## config.mk

```make
export PLATFORM = asap7
export DESIGN_NAME = srt4_div_ctrl
export DESIGN_NICKNAME = d
export VERILOG_FILES = /design/src/rtl/srt4_pkg.sv /design/src/rtl/srt4_iter_counter.sv /design/src/rtl/srt4_div_ctrl.sv
export SDC_FILE = /design/constraint.sdc
export NUM_CORES = 1
export LEC_CHECK = 0
export BUFFER_PORTS_ARGS = -buffer_cell BUFx2_ASAP7_75t_R
export CAP_MARGIN = 20
export CORE_MARGIN = 1.5
export CORE_UTILIZATION = 57
export CORNER = BC
export CTS_CLUSTER_SIZE = 10
export DETAILED_ROUTE_END_ITERATION = 10
export PLACE_DENSITY = 0.87
export SLEW_MARGIN = 20
export SYNTH_ARGS = -nofsm -noshare
export SYNTH_HDL_FRONTEND = slang
export SYNTH_SLANG_ARGS = --single-unit
export TNS_END_PERCENT = 5
```

## constraint.sdc

```tcl
# times in ps, capacitances in fF
create_clock -name clk -period 380 [get_ports clk]
set_input_delay 38 -clock clk [delete_from_list [all_inputs] [get_ports clk]]
set_output_delay 38 -clock clk [all_outputs]
set_load 1 [all_outputs]
```

## src/rtl/srt4_pkg.sv

```systemverilog
// Shared types and constants for the SRT-4 divider control slice.
package srt4_pkg;
  localparam int DW_DEF    = 32;
  localparam int CNT_W_DEF = 16;
  localparam int MAX_ITER  = DW_DEF/2 + 1;

  typedef enum logic [2:0] {
    IDLE = 3'd0,
    PRE  = 3'd1,
    LOAD = 3'd2,
    ITER = 3'd3,
    POST = 3'd4,
    DONE = 3'd5
  } state_t;
endpackage

```

## src/rtl/srt4_iter_counter.sv

```systemverilog
// Iteration down-counter with a matching 0-based up-index and last-step detect.
module srt4_iter_counter #(
  parameter int CNT_W = 16
) (
  input  logic             clk,
  input  logic             rst,
  input  logic             clr,
  input  logic             load,
  input  logic             dec,
  input  logic [CNT_W-1:0] cnt_in,
  output logic [CNT_W-1:0] cnt,
  output logic [CNT_W-1:0] idx,
  output logic             last,
  output logic             zero
);
  logic [CNT_W-1:0] r_cnt;
  logic [CNT_W-1:0] r_idx;

  // clear beats load beats step; a zero count never steps, so idx cannot wrap
  always_ff @(posedge clk or posedge rst) begin
    if (rst) begin
      r_cnt <= '0;
      r_idx <= '0;
    end else if (clr) begin
      r_cnt <= '0;
      r_idx <= '0;
    end else if (load) begin
      r_cnt <= cnt_in;
      r_idx <= '0;
    end else if (dec && (r_cnt != '0)) begin
      r_cnt <= r_cnt - 1'b1;
      r_idx <= r_idx + 1'b1;
    end
  end

  assign cnt  = r_cnt;
  assign idx  = r_idx;
  assign last = (r_cnt == {{(CNT_W-1){1'b0}}, 1'b1});
  assign zero = (r_cnt == '0);
endmodule

```

## src/rtl/srt4_div_ctrl.sv

```systemverilog
// Sequencing FSM for the integer SRT-4 divider: accept, normalise, iterate,
// correct, present result; divide-by-zero skips straight to the result.
module srt4_div_ctrl
  import srt4_pkg::*;
#(
  parameter int DW    = DW_DEF,
  parameter int CNT_W = DW/2
) (
  input  logic             clk,
  input  logic             rst,
  input  logic             in_valid,
  output logic             in_ready,
  input  logic [DW-1:0]    dividend_in,
  input  logic [DW-1:0]    divisor_in,
  input  logic             flush,
  output logic             pre_start,
  output logic [DW-1:0]    pre_dividend,
  output logic [DW-1:0]    pre_divisor,
  input  logic [CNT_W-1:0] pre_iterations,
  input  logic [CNT_W-1:0] pre_recovery,
  output logic             iter_load,
  output logic             iter_en,
  output logic [CNT_W-1:0] iter_idx,
  output logic             post_en,
  output logic [CNT_W-1:0] recovery_q,
  output logic             out_valid,
  input  logic             out_ready,
  output logic             div_by_zero
);
  state_t           r_state, w_next;
  logic [DW-1:0]    r_dividend, r_divisor;
  logic [CNT_W-1:0] r_recovery;
  logic             r_dbz;
  logic [CNT_W-1:0] w_cnt;
  logic             w_last, w_zero, w_accept;

  assign w_accept = (r_state == IDLE) && in_valid && !flush;

  srt4_iter_counter #(.CNT_W(CNT_W)) u_cnt (
    .clk    (clk),
    .rst    (rst),
    .clr    (flush),
    .load   (r_state == PRE),
    .dec    (r_state == ITER),
    .cnt_in (pre_iterations),
    .cnt    (w_cnt),
    .idx    (iter_idx),
    .last   (w_last),
    .zero   (w_zero)
  );

  // state register
  always_ff @(posedge clk or posedge rst) begin
    if (rst) r_state <= IDLE;
    else     r_state <= w_next;
  end

  // next-state; flush overrides every transition
  always_comb begin
    w_next = r_state;
    case (r_state)
      IDLE: if (in_valid) w_next = PRE;
      PRE:  w_next = (r_divisor == '0) ? DONE : LOAD;
      LOAD: w_next = ITER;
      ITER: if (w_last || w_zero) w_next = POST;
      POST: w_next = DONE;
      DONE: if (out_ready) w_next = IDLE;
      default: w_next = IDLE;
    endcase
    if (flush) w_next = IDLE;
  end

  // operand capture on accept; kept across flush
  always_ff @(posedge clk or posedge rst) begin
    if (rst) begin
      r_dividend <= '0;
      r_divisor  <= '0;
    end else if (w_accept) begin
      r_dividend <= dividend_in;
      r_divisor  <= divisor_in;
    end
  end

  // normaliser results and zero-divisor flag, latched at the end of PRE
  always_ff @(posedge clk or posedge rst) begin
    if (rst) begin
      r_recovery <= '0;
      r_dbz      <= 1'b0;
    end else if (flush) begin
      r_dbz      <= 1'b0;
    end else if (r_state == PRE) begin
      r_recovery <= pre_recovery;
      r_dbz      <= (r_divisor == '0);
    end
  end

  // strobes are state decodes; a zero count in ITER suppresses the step
  assign in_ready     = (r_state == IDLE);
  assign pre_start    = (r_state == PRE);
  assign iter_load    = (r_state == LOAD);
  assign iter_en      = (r_state == ITER) && !w_zero;
  assign post_en      = (r_state == POST);
  assign out_valid    = (r_state == DONE);
  assign pre_dividend = r_dividend;
  assign pre_divisor  = r_divisor;
  assign recovery_q   = r_recovery;
  assign div_by_zero  = r_dbz;
endmodule

```

==> key figures, run 1 <==
Global routing
  • Total GRT Usage: 0.112
  • Pin count of the biggest net entering global routing: around 120
  • Overflow after GRT: 0
  • Number of global-route vias before repair: a little under 7000
  • First-pass GRT wire length: between 3000 and 4000 µm

Synthesis
  • Yosys reg bits: about 120
  • Largest area contributor in the netlist: DFFASRHQNx1
  • Synth top area share: 0.508
  • Syn Inst Count: 611
  • Synth async-reset ratio: 1.00
  • Synth Warn #: 1
  • Commonest cells in the netlist: INVx1 (121), DFFASRHQNx1 (116), OA21x2 (82), NAND2x1 (78), OR2x2 (20)
  • Syn_area_per_cell: 0.142 µm²
  • Top-count cell post-synth: INVx1
  • Synth area leaders: DFFASRHQNx1 (51%), OA21x2 (9.7%), NAND2x1 (7.9%), INVx1 (6.1%), AO32x1 (2.4%)
  • Sequential share of the synthesized area: 0.508
  • Unique masters post-synth: 37
  • Post-synth top flop: DFFASRHQNx1
  • Synthesized area: 86.6 µm²

Critical path
  • Critical Path Slowest Stage Cell: AO21x1
  • Worst-path cell chain: AND4x2 > AND2x4 > AO21x1 > INVx6 > BUFx2
  • Crit-path max cell delay: around 60 ps
  • Worst EP arrival: a little over 300 ps
  • Critical Path RT: 342 ps
  • Startpoint types: flip-flop
  • Critical path class: flip-flop to output pin
  • Worst Path Max Fanout: 22
  • CP endpoint kind: output pin

Placement
  • Port buffer count: 203
  • Dpl ws: 105 ps
  • Detailed placement HPWL: ~1500 µm
  • Placer Congestion: about 0.56
  • Area after DPL: roughly 110 µm²

STA
  • Setup violators final: 0
  • F_max: between 2000 and 3000 MHz
  • Final WS setup: between 30 and 40 ps
  • Clk_skew: around 3.8 ps
  • Final critical-path share of the clock period: 0.900
  • RSZ-0062 raised after global routing: no
  • Max-slew violation count: 0
  • Max_slew headroom: 0.508
  • Hold Slack: approximately 2.8 ps
  • Minimum clock period: between 300 and 400 ps
  • Final Hold Vio Count: 0
  • Setup TNS: 0 ps
  • Slew @ Worst Pin: approximately 160 ps

Detailed routing
  • DRC Markers: 0
  • Final WL: roughly 2100 µm
  • Vias: around 7200
  • TritonRoute pass-1 iters: 4
  • Routed vias/inst: 6.42
  • Routed length on M4: approximately 330 µm
  • M3 WL post-DR: between 1000 and 1500 µm
  • Final ANT Viol Nets: 0
  • Wire per inst: 1.91 µm
  • Drt initial violations: 312
  • M2 wire length: ~660 µm

Layout
  • Share of layout cells above drive strength 1: 0.464
  • Syn-to-layout area delta: 37.8%
  • Finished layout cell area: approximately 120 µm²
  • N_diodes: 0
  • NumNets Final: 1122
  • Fillers: 703

Power
  • Power Dens Cells: ~21000 nW/µm²
  • Leak: about 0.061 µW
  • Total power: 2550 µW
  • Worst vdd ir: 5.73 mV

Clock tree
  • Worst-Skew Late Latency: a little over 60 ps
  • Postcts setup bufs: 0
  • CTS tree: built
  • Cts bufs inserted: 17
  • Root buffer cell: BUFx4
  • CTS H-tree lvls: 4
  • Clock sinks: roughly 120
  • Clk buf depth: 2
  • Clock transition at the registers of the reported paths: 11 ps

Floorplan
  • Die Wd: 15.3 µm
  • Placement Rows: 45
  • Boundary pin count: approximately 200
  • Die Height: approximately 15 µm
  • Full die area: 235 µm²
  • Initial Util: 0.579
  • Core footprint: ~150 µm²

Hold path
  • Hold crit path type: input port to flip-flop

Outcome
  • Run status: finished clean

Flow run
  • Max_cap viols: 0
-- critical path: cells and delay by family, from the launching register on --
kind	cells	cell delay, ps
compound gates	1	60
flops	1	58
simple gates	2	63
buf+inv	2	54
-- worst paths after layout --
kind	start	endpoint	slack, ps	depth (start not counted)
max reg2reg	r_state[0]$_DFFE_PP0P_	pre_dividend[21]$_DFFE_PP0P_	96	6
max in group asynchronous	rst	pre_divisor[9]$_DFFE_PP0P_	312	4
min in group asynchronous	rst	pre_dividend[9]$_DFFE_PP0P_	21	4
min	divisor_in[6]	pre_divisor[6]$_DFFE_PP0P_	3	3
min reg2reg	u_cnt.idx[13]$_DFFE_PP0P_	u_cnt.idx[13]$_DFFE_PP0P_	46	1
max	u_cnt.cnt[1]$_DFFE_PP0P_	iter_en	38	5
-- per-layer routing --
metal  GRT usage  vias to the layer above  share of wire
M5        0.0431                        0          0.059
M1             -                     2703              -
M3         0.219                      617           0.48
M2         0.225                     3761           0.31
M7             0                        -              0
M4        0.0644                      138           0.15
M6             0                        0              0
-- placed cells by master (no fill, tap or decap), drive strengths merged --
| master | netlist | layout |
|---|---|---|
| OR2 | 20 | 20 |
| TIEHI | 1 | 116 |
| DFFASRHQN | 116 | 116 |
| AOI22 | 2 | 2 |
| AND4 | 20 | 20 |
| OR4 | 7 | 7 |
| AO32 | 18 | 18 |
| AND3 | 17 | 17 |
| AO22 | 2 | 2 |
| AND5 | 3 | 3 |
| AND2 | 16 | 16 |
| AO21 | 19 | 19 |
| OA22 | 3 | 3 |
| OA21 | 82 | 82 |
| OR3 | 14 | 14 |
| AOI211 | 2 | 2 |
| NAND3 | 2 | 2 |
| OA31 | 2 | 2 |
| OA211 | 9 | 9 |
| INV | 123 | 132 |
| OAI21 | 8 | 8 |
| XNOR2 | 2 | 2 |
| BUF | 31 | 330 |
| OR5 | 2 | 2 |
| AOI21 | 3 | 3 |
| AO31 | 2 | 2 |
| NAND2 | 79 | 79 |
| NOR2 | 6 | 6 |
-- power breakdown --
group / leakage (µW) / switching, µW / internal (µW)
clock: 0.00498 / 206 / 355
sequential: 0.0136 / 171 / 710
combinational: 0.0426 / 511 / 598
total: 0.0612 / 887 / 1660
-- metrics by stage --
stage,utilization,cells
6_report,0.798,1124
5_1_grt,0.798,1124
4_1_cts,0.791,1111
3_5_place_dp,0.714,994
3_3_place_gp,0.714,994
2_1_floorplan,-,726
-- registers in the layout, indices dropped and copies added (netlist names) --
signal        count
recovery_q       16
pre_dividend     32
r_state           3
u_cnt.idx        16
pre_divisor      32
div_by_zero       1
u_cnt.cnt        16
-- cell type report --
type	instances	area, µm²	area share
clock buffers	23	4.65	0.0390
clock inverters	9	0.758	0.00635
multi-input cells	340	34.2	0.286
tie cells	116	5.07	0.0425
inverters	123	5.48	0.0459
flip-flops and latches	116	44.0	0.369
well taps	90	2.62	0.0220
repair buffers	307	22.6	0.189
-- logic make-up after synthesis --
logic type | count (synthesis) | share of synthesized area
and+or+nand+nor | 186 | 0.197
buffers and inverters | 154 | 0.0973
AOI/OAI and AO/OA | 152 | 0.193
DFF | 116 | 0.508
xor gates and xnor gates | 2 | 0.00387
other | 1 | 0.000505
-- timing repair --
item	CTS	global route
hold buffers	85	13
endpoints found under the hold margin	84	14
gates resized for setup	0	0
No activity file was read; power rests on OpenSTA's default activity.
==> inputs of run 2 (changes only) <==
--- a/config.mk
+++ b/config.mk
@@ -5,14 +5,14 @@
 export SDC_FILE = /design/constraint.sdc
 export NUM_CORES = 1
 export LEC_CHECK = 0
-export BUFFER_PORTS_ARGS = -buffer_cell BUFx2_ASAP7_75t_R
 export CAP_MARGIN = 20
 export CORE_MARGIN = 1.5
-export CORE_UTILIZATION = 57
+export CORE_UTILIZATION = 65
 export CORNER = BC
 export CTS_CLUSTER_SIZE = 10
 export DETAILED_ROUTE_END_ITERATION = 10
-export PLACE_DENSITY = 0.87
+export DONT_BUFFER_PORTS = 1
+export PLACE_DENSITY = 0.84
 export SLEW_MARGIN = 20
 export SYNTH_ARGS = -nofsm -noshare
 export SYNTH_HDL_FRONTEND = slang
==> key figures, run 2 (synthesis results as in run 1) <==
Outcome
  • Run status: finished clean

STA
  • Setup violators final: 0
  • Max-slew violation count: 0
  • Clk_skew: about 3.5 ps
  • Setup TNS: 0 ps
  • Final WS setup: roughly 63 ps
  • RSZ-0062 raised after global routing: no
  • Max_slew headroom: 0.483
  • F_max: 3150 MHz
  • Final critical-path share of the clock period: 0.834
  • Minimum clock period: ~320 ps
  • Final Hold Vio Count: 0
  • Slew @ Worst Pin: 166 ps

Critical path
  • Crit-path max cell delay: ~68 ps
  • Worst-path cell chain: INVx1 > OR3x1 > OR3x4 > BUFx6f > NAND2x1 > OA21x2 > BUFx2
  • CP endpoint kind: flip-flop
  • Worst EP arrival: ~360 ps
  • Worst reg2reg path startpoint: r_state[0]$_DFFE_PP0P_
  • Critical Path Slowest Stage Cell: DFFASRHQNx1
  • Worst path bufs/invs: 3
  • Worst Path Max Fanout: 57
  • Critical Path Sink: pre_dividend[5]$_DFFE_PP0P_
  • R2r endpoint: pre_dividend[5]$_DFFE_PP0P_
  • Startpoint types: flip-flop
  • R2R cell count: 7
  • Critical Path RT: 426 ps
  • CP delay by family, top: simple AND/OR/NAND/NOR gates
  • Critical path class: flip-flop to flip-flop
  • Setup slack, reg-to-reg: around 63 ps
  • Worst path depth: 7
  • Critical path startpoint: r_state[0]$_DFFE_PP0P_

Global routing
  • Pin count of the biggest net entering global routing: around 120
  • First-pass GRT wire length: 3410 µm
  • Total GRT Usage: 0.127
  • Overflow after GRT: 0
  • Number of global-route vias before repair: roughly 6600

Placement
  • Dpl ws: around 94 ps
  • Detailed placement HPWL: 1410 µm
  • Placer Congestion: 0.591
  • Placed Cells: ~780
  • Port buffer count: 0
  • Area after DPL: between 90 and 100 µm²

Layout
  • NumNets Final: approximately 1000
  • Util after Layout: 0.858
  • Share of layout cells above drive strength 1: 0.407
  • Non-filler cells, final: around 1000
  • Most common cell after layout, fill and taps aside: BUFx2
  • Most frequent cells in the layout: BUFx2 (204), INVx1 (120), DFFASRHQNx1 (116), TIEHIx1 (116), OA21x2 (82)
  • Finished layout cell area: between 100 and 150 µm²
  • N_diodes: 0
  • Syn-to-layout area delta: 29.2%

Power
  • Cell internal pwr: between 1500 and 2000 µW
  • Leak: ~0.056 µW
  • Power Dens Cells: between 20000 and 25000 nW/µm²
  • Flop pwr share: 0.344
  • Clk pwr share: 0.215
  • Sw frac: 0.352
  • Comb power frac: 0.441
  • Worst vdd ir: between 7 and 8 mV
  • Net Switching: roughly 910 µW

Clock tree
  • Clock sinks: 116
  • CTS tree: built
  • Worst-Skew Late Latency: between 60 and 70 ps
  • Post-CTS Hold Buffers: between 150 and 200
  • Number of gates resized after cts: 0
  • Clock transition at the registers of the reported paths: 10 ps
  • CTS H-tree lvls: 4
  • Cts bufs inserted: 17
  • Postcts setup bufs: 0
  • Clk buf depth: 2
  • Root buffer cell: BUFx4

Detailed routing
  • Final WL: 2320 µm
  • Routed vias/inst: 7.07
  • TritonRoute pass-1 iters: 4
  • DRC Markers: 0
  • Drt initial violations: ~230
  • Wire per inst: ~2.3 µm
  • Vias: between 7000 and 8000
  • Final ANT Viol Nets: 0

Floorplan
  • Full die area: 211 µm²
  • Placement Rows: 42
  • Core footprint: roughly 130 µm²
  • Initial Util: 0.664
  • Boundary pin count: around 200
  • Die Height: between 10 and 15 µm
  • Die Wd: approximately 15 µm

Flow run
  • Max_cap viols: 0

Hold path
  • Worst Hold Depth: 3
  • Hold crit path type: input port to flip-flop
run 2: changes by cell type in the layout (fill, tap and decap cells not counted), sizes merged:
cell  previous run  this run
INV            132       129
BUF            330       233
run 2: final cells by class:
type | instances | area (µm²)
fillers | 509 | 18.6
inverters | 123 | 5.48
clock buffers | 25 | 4.84
clock inverters | 6 | 0.467
tie cells | 116 | 5.07
flip-flops and latches | 116 | 44.0
well taps | 84 | 2.45
multi-input cells | 340 | 34.2
repair buffers | 208 | 15.4
run 2: stage by stage:
step | hold slack, ps | power, µW
after detailed placement | 40.5 | 1770
final | 2.39 | 2580
after global placement | 40.4 | 1750
after CTS | -16.8 | 2520
after floorplan | 40.0 | 1700
after global routing | -0.420 | 2650
run 2: how the worst min path moves through the flow:
stage | to | from
after floorplan | u_cnt.cnt[14]$_DFFE_PP0P_ | pre_iterations[14]
after global routing | pre_dividend[22]$_DFFE_PP0P_ | dividend_in[22]
after CTS | r_state[1]$_DFFE_PP0P_ | flush
after detailed placement | u_cnt.cnt[14]$_DFFE_PP0P_ | pre_iterations[14]
final | u_cnt.cnt[8]$_DFFE_PP0P_ | pre_iterations[8]
after global placement | u_cnt.cnt[14]$_DFFE_PP0P_ | pre_iterations[14]
run 2: worst min-delay path, cell delays in order:
cell    delay [ps]
BUFx2           10
AO32x1          12
AO21x1          14
run 2: routing by layer:
layer  global-route usage  vias to the layer above  wire length (µm)
M1                      -                     2505                 -
M2                  0.249                     3788               654
M6                      0                        0                 0
M7                      0                        -                 0
M4                 0.0626                      146               332
M5                 0.0504                        0               138
M3                  0.262                      761              1190
run 2: power by group through the flow:
stage / clock, µW / combinational, µW / sequential, µW
3_5_place_dp: 0 / 882 / 885
6_report: 555 / 1140 / 888
4_1_cts: 554 / 1090 / 878
2_1_floorplan: 0 / 838 / 857
3_3_place_gp: 0 / 865 / 880
5_1_grt: 575 / 1180 / 896
==> inputs of run 3 (changes only) <==
--- a/config.mk
+++ b/config.mk
@@ -5,14 +5,15 @@
 export SDC_FILE = /design/constraint.sdc
 export NUM_CORES = 1
 export LEC_CHECK = 0
+export ABC_AREA = 1
 export CAP_MARGIN = 20
 export CORE_MARGIN = 1.5
-export CORE_UTILIZATION = 65
+export CORE_UTILIZATION = 57
 export CORNER = BC
 export CTS_CLUSTER_SIZE = 10
 export DETAILED_ROUTE_END_ITERATION = 10
 export DONT_BUFFER_PORTS = 1
-export PLACE_DENSITY = 0.84
+export PLACE_DENSITY = 0.78
 export SLEW_MARGIN = 20
 export SYNTH_ARGS = -nofsm -noshare
 export SYNTH_HDL_FRONTEND = slang
==> constraint.sdc (replaced) <==
# times in ps, capacitances in fF
create_clock -name clk -period 290 [get_ports clk]
set_input_delay 29 -clock clk [delete_from_list [all_inputs] [get_ports clk]]
set_output_delay 29 -clock clk [all_outputs]
set_load 1 [all_outputs]
==> key figures, run 3 <==
Flow run
  • Max_cap viols: 0

Synthesis
  • Sequential share of the synthesized area: 0.482
  • Post-synth top flop: DFFASRHQNx1
  • Yosys reg bits: roughly 120
  • Largest area contributor in the netlist: DFFASRHQNx1
  • Synth async-reset ratio: 1.00
  • Synth top area share: 0.482
  • Unique masters post-synth: 31
  • Syn Inst Count: between 600 and 700
  • Synth Warn #: 1
  • Syn_area_per_cell: around 0.14 µm²
  • Top-count cell post-synth: NAND2x1
  • Commonest cells in the netlist: NAND2x1 (120), INVx1 (117), DFFASRHQNx1 (116), OA21x2 (73), NOR2x1 (52)
  • Synthesized area: slightly above 90 µm²
  • Synth area leaders: DFFASRHQNx1 (48%), NAND2x1 (12%), OA21x2 (8.2%), INVx1 (5.6%), NOR2x1 (5.0%)

Power
  • Comb power frac: 0.457
  • Sw frac: 0.381
  • Power Dens Cells: roughly 28000 nW/µm²
  • Flop pwr share: 0.340
  • Clk pwr share: 0.203
  • Net Switching: 1320 µW
  • Total power: ~3500 µW
  • Cell internal pwr: between 2000 and 2500 µW
  • Leak: around 0.062 µW
  • Worst vdd ir: between 8 and 9 mV

Floorplan
  • Die Height: 15.6 µm
  • Core footprint: 156 µm²
  • Boundary pin count: 204
  • Initial Util: 0.583
  • Placement Rows: 46
  • Full die area: ~240 µm²
  • Die Wd: 15.6 µm

Layout
  • Sequential standard cell area: 44.0 µm²
  • Non-filler cells, final: about 1200
  • Fillers: 610
  • Most frequent cells in the layout: BUFx2 (279), NAND2x1 (120), INVx1 (116), DFFASRHQNx1 (116), TIEHIx1 (116)
  • Syn-to-layout area delta: 35.5%
  • Share of layout cells above drive strength 1: 0.399
  • N_diodes: 0
  • Multi-input logic area: roughly 40 µm²
  • NumNets Final: ~1200
  • Most common cell after layout, fill and taps aside: BUFx2

STA
  • Minimum clock period: between 200 and 300 ps
  • Max_slew headroom: 0.474
  • Final critical-path share of the clock period: 0.955
  • Slew @ Worst Pin: roughly 170 ps
  • Setup TNS: 0 ps
  • Final Hold Vio Count: 0
  • RSZ-0062 raised after global routing: no
  • Setup violators final: 0
  • Clk_skew: between 3 and 4 ps
  • Max-slew violation count: 0
  • F_max: around 3600 MHz

Clock tree
  • Number of gates resized after cts: 0
  • Clk buf depth: 2
  • Cts bufs inserted: 17
  • Root buffer cell: BUFx4
  • Clock transition at the registers of the reported paths: about 12 ps
  • CTS tree: built
  • Worst-Skew Late Latency: between 60 and 70 ps
  • CTS H-tree lvls: 4
  • Clock sinks: 116

Detailed routing
  • Drt initial violations: around 280
  • Wire per inst: 2.12 µm
  • Routed vias/inst: roughly 6.6
  • Final WL: around 2500 µm
  • TritonRoute pass-1 iters: 4
  • Vias: 7750
  • Final ANT Viol Nets: 0
  • DRC Markers: 0

Critical path
  • CP endpoint kind: output pin
  • R2R cell count: 10
  • Worst EP arrival: between 200 and 250 ps
  • R2r endpoint: r_state[2]$_DFFE_PP0P_
  • Worst-path cell chain: NAND2x2 > NOR2x2 > NAND2x2 > OAI21x1 > INVx2
  • CP most frequent cell: NAND2x2
  • Worst Path Max Fanout: 11
  • Worst reg2reg path startpoint: u_cnt.cnt[1]$_DFFE_PP0P_
  • Critical Path RT: between 200 and 300 ps
  • Crit-path max cell delay: around 60 ps
  • Startpoint types: flip-flop
  • Critical Path Slowest Stage Cell: DFFASRHQNx1
  • Setup slack, reg-to-reg: 22 ps
  • Critical path class: flip-flop to output pin

Global routing
  • M3 GRT Util: 0.209
  • M4 usage: 0.0556
  • Total GRT Usage: 0.106
  • First-pass GRT wire length: ~3300 µm
  • Overflow after GRT: 0
  • GR peak layer: M2
  • GR Layer Usage M2: 0.214
  • Pin count of the biggest net entering global routing: approximately 120
  • Number of global-route vias before repair: roughly 6600

Placement
  • Placer Congestion: around 0.58
  • Detailed placement HPWL: roughly 1500 µm
  • Port buffer count: 0
  • Placed Cells: 854

Hold path
  • Hold crit path type: input port to asynchronous set/reset pin

Outcome
  • Run status: finished clean
## run 3: changes by cell type after synthesis, moves of 7 or more
cell | previous run | this run
OA21x2 | 82 | 73
OR3x1 | 14 | 0
OAI21x1 | 8 | 22
NAND2x1 | 78 | 120
AO32x1 | 18 | 0
AO21x1 | 19 | 33
OA211x2 | 9 | 0
NOR2x1 | 6 | 52
AND3x1 | 17 | 31
AOI21x1 | 3 | 22
OR4x1 | 7 | 0
OR2x2 | 20 | 2
AND4x1 | 19 | 0
## run 3: routing by layer
metal,vias to the layer above,part of all wire,routed length [µm]
M2,4080,0.28,703
M4,143,0.15,368
M7,-,0,0
M1,2757,-,-
M3,770,0.51,1270
M6,0,0,0
M5,0,0.059,146
## run 3: logic make-up after synthesis
kind of cell	Yosys count	synth area share
and+or+nand+nor	233	0.236
buffers and inverters	148	0.0846
other	1	0.000480
xor gates and xnor gates	4	0.00704
DFF	116	0.482
AOI/OAI and AO/OA	162	0.189
## run 3: critical path, delay by kind of cell, from the launching register on
| family | cells | cell delay, ps |
|---|---|---|
| and+or+nand+nor | 3 | 60 |
| DFF | 1 | 60 |
| buffers and inverters | 1 | 33 |
| AOI/OAI and AO/OA | 1 | 28 |
## run 3: power by group through the flow
stage / sequential, µW / clock (µW) / combinational (µW)
4_1_cts: 1170 / 703 / 1470
5_1_grt: 1190 / 726 / 1650
6_report: 1180 / 704 / 1590
3_3_place_gp: 1170 / 0 / 1190
3_5_place_dp: 1180 / 0 / 1200
2_1_floorplan: 1150 / 0 / 1110
## run 3: layout make-up
class / count / share of cell area
multi-input cells: 399 / 0.319
clock inverters: 10 / 0.00697
flip-flops and latches: 116 / 0.356
well taps: 92 / 0.0217
tie cells: 116 / 0.0411
repair buffers: 295 / 0.177
inverters: 120 / 0.0432
clock buffers: 22 / 0.0345
## run 3: how the worst max path moves through the flow
stage	start	end	cells past startpoint
detailed placement	u_cnt.cnt[0]$_DFFE_PP0P_	u_cnt.idx[10]$_DFFE_PP0P_	8
finish	u_cnt.cnt[0]$_DFFE_PP0P_	iter_en	5
global placement	u_cnt.cnt[0]$_DFFE_PP0P_	u_cnt.idx[11]$_DFFE_PP0P_	8
global route	u_cnt.cnt[0]$_DFFE_PP0P_	iter_en	5
CTS	u_cnt.cnt[0]$_DFFE_PP0P_	u_cnt.cnt[14]$_DFFE_PP0P_	10
floorplan	rst	div_by_zero$_DFFE_PP0P_	1
## run 3: repair_timing
action,CTS,global route
hold buffers,178,100
endpoints found under the setup margin,0,4
hold endpoints to repair,158,138
setup buffers,0,6
## run 3: metrics by stage
step | utilization | instance area, µm² | hold WS [ps] | setup slack, ps
2_1_floorplan | - | 96.2 | 23.6 | 46.3
5_1_grt | 0.790 | 123 | -0.0726 | 3.36
6_report | 0.790 | 123 | 0.519 | 13.1
3_3_place_gp | 0.624 | 97.6 | 25.3 | 36.8
3_5_place_dp | 0.624 | 97.6 | 25.9 | 29.7
4_1_cts | 0.740 | 116 | -21.8 | 3.69
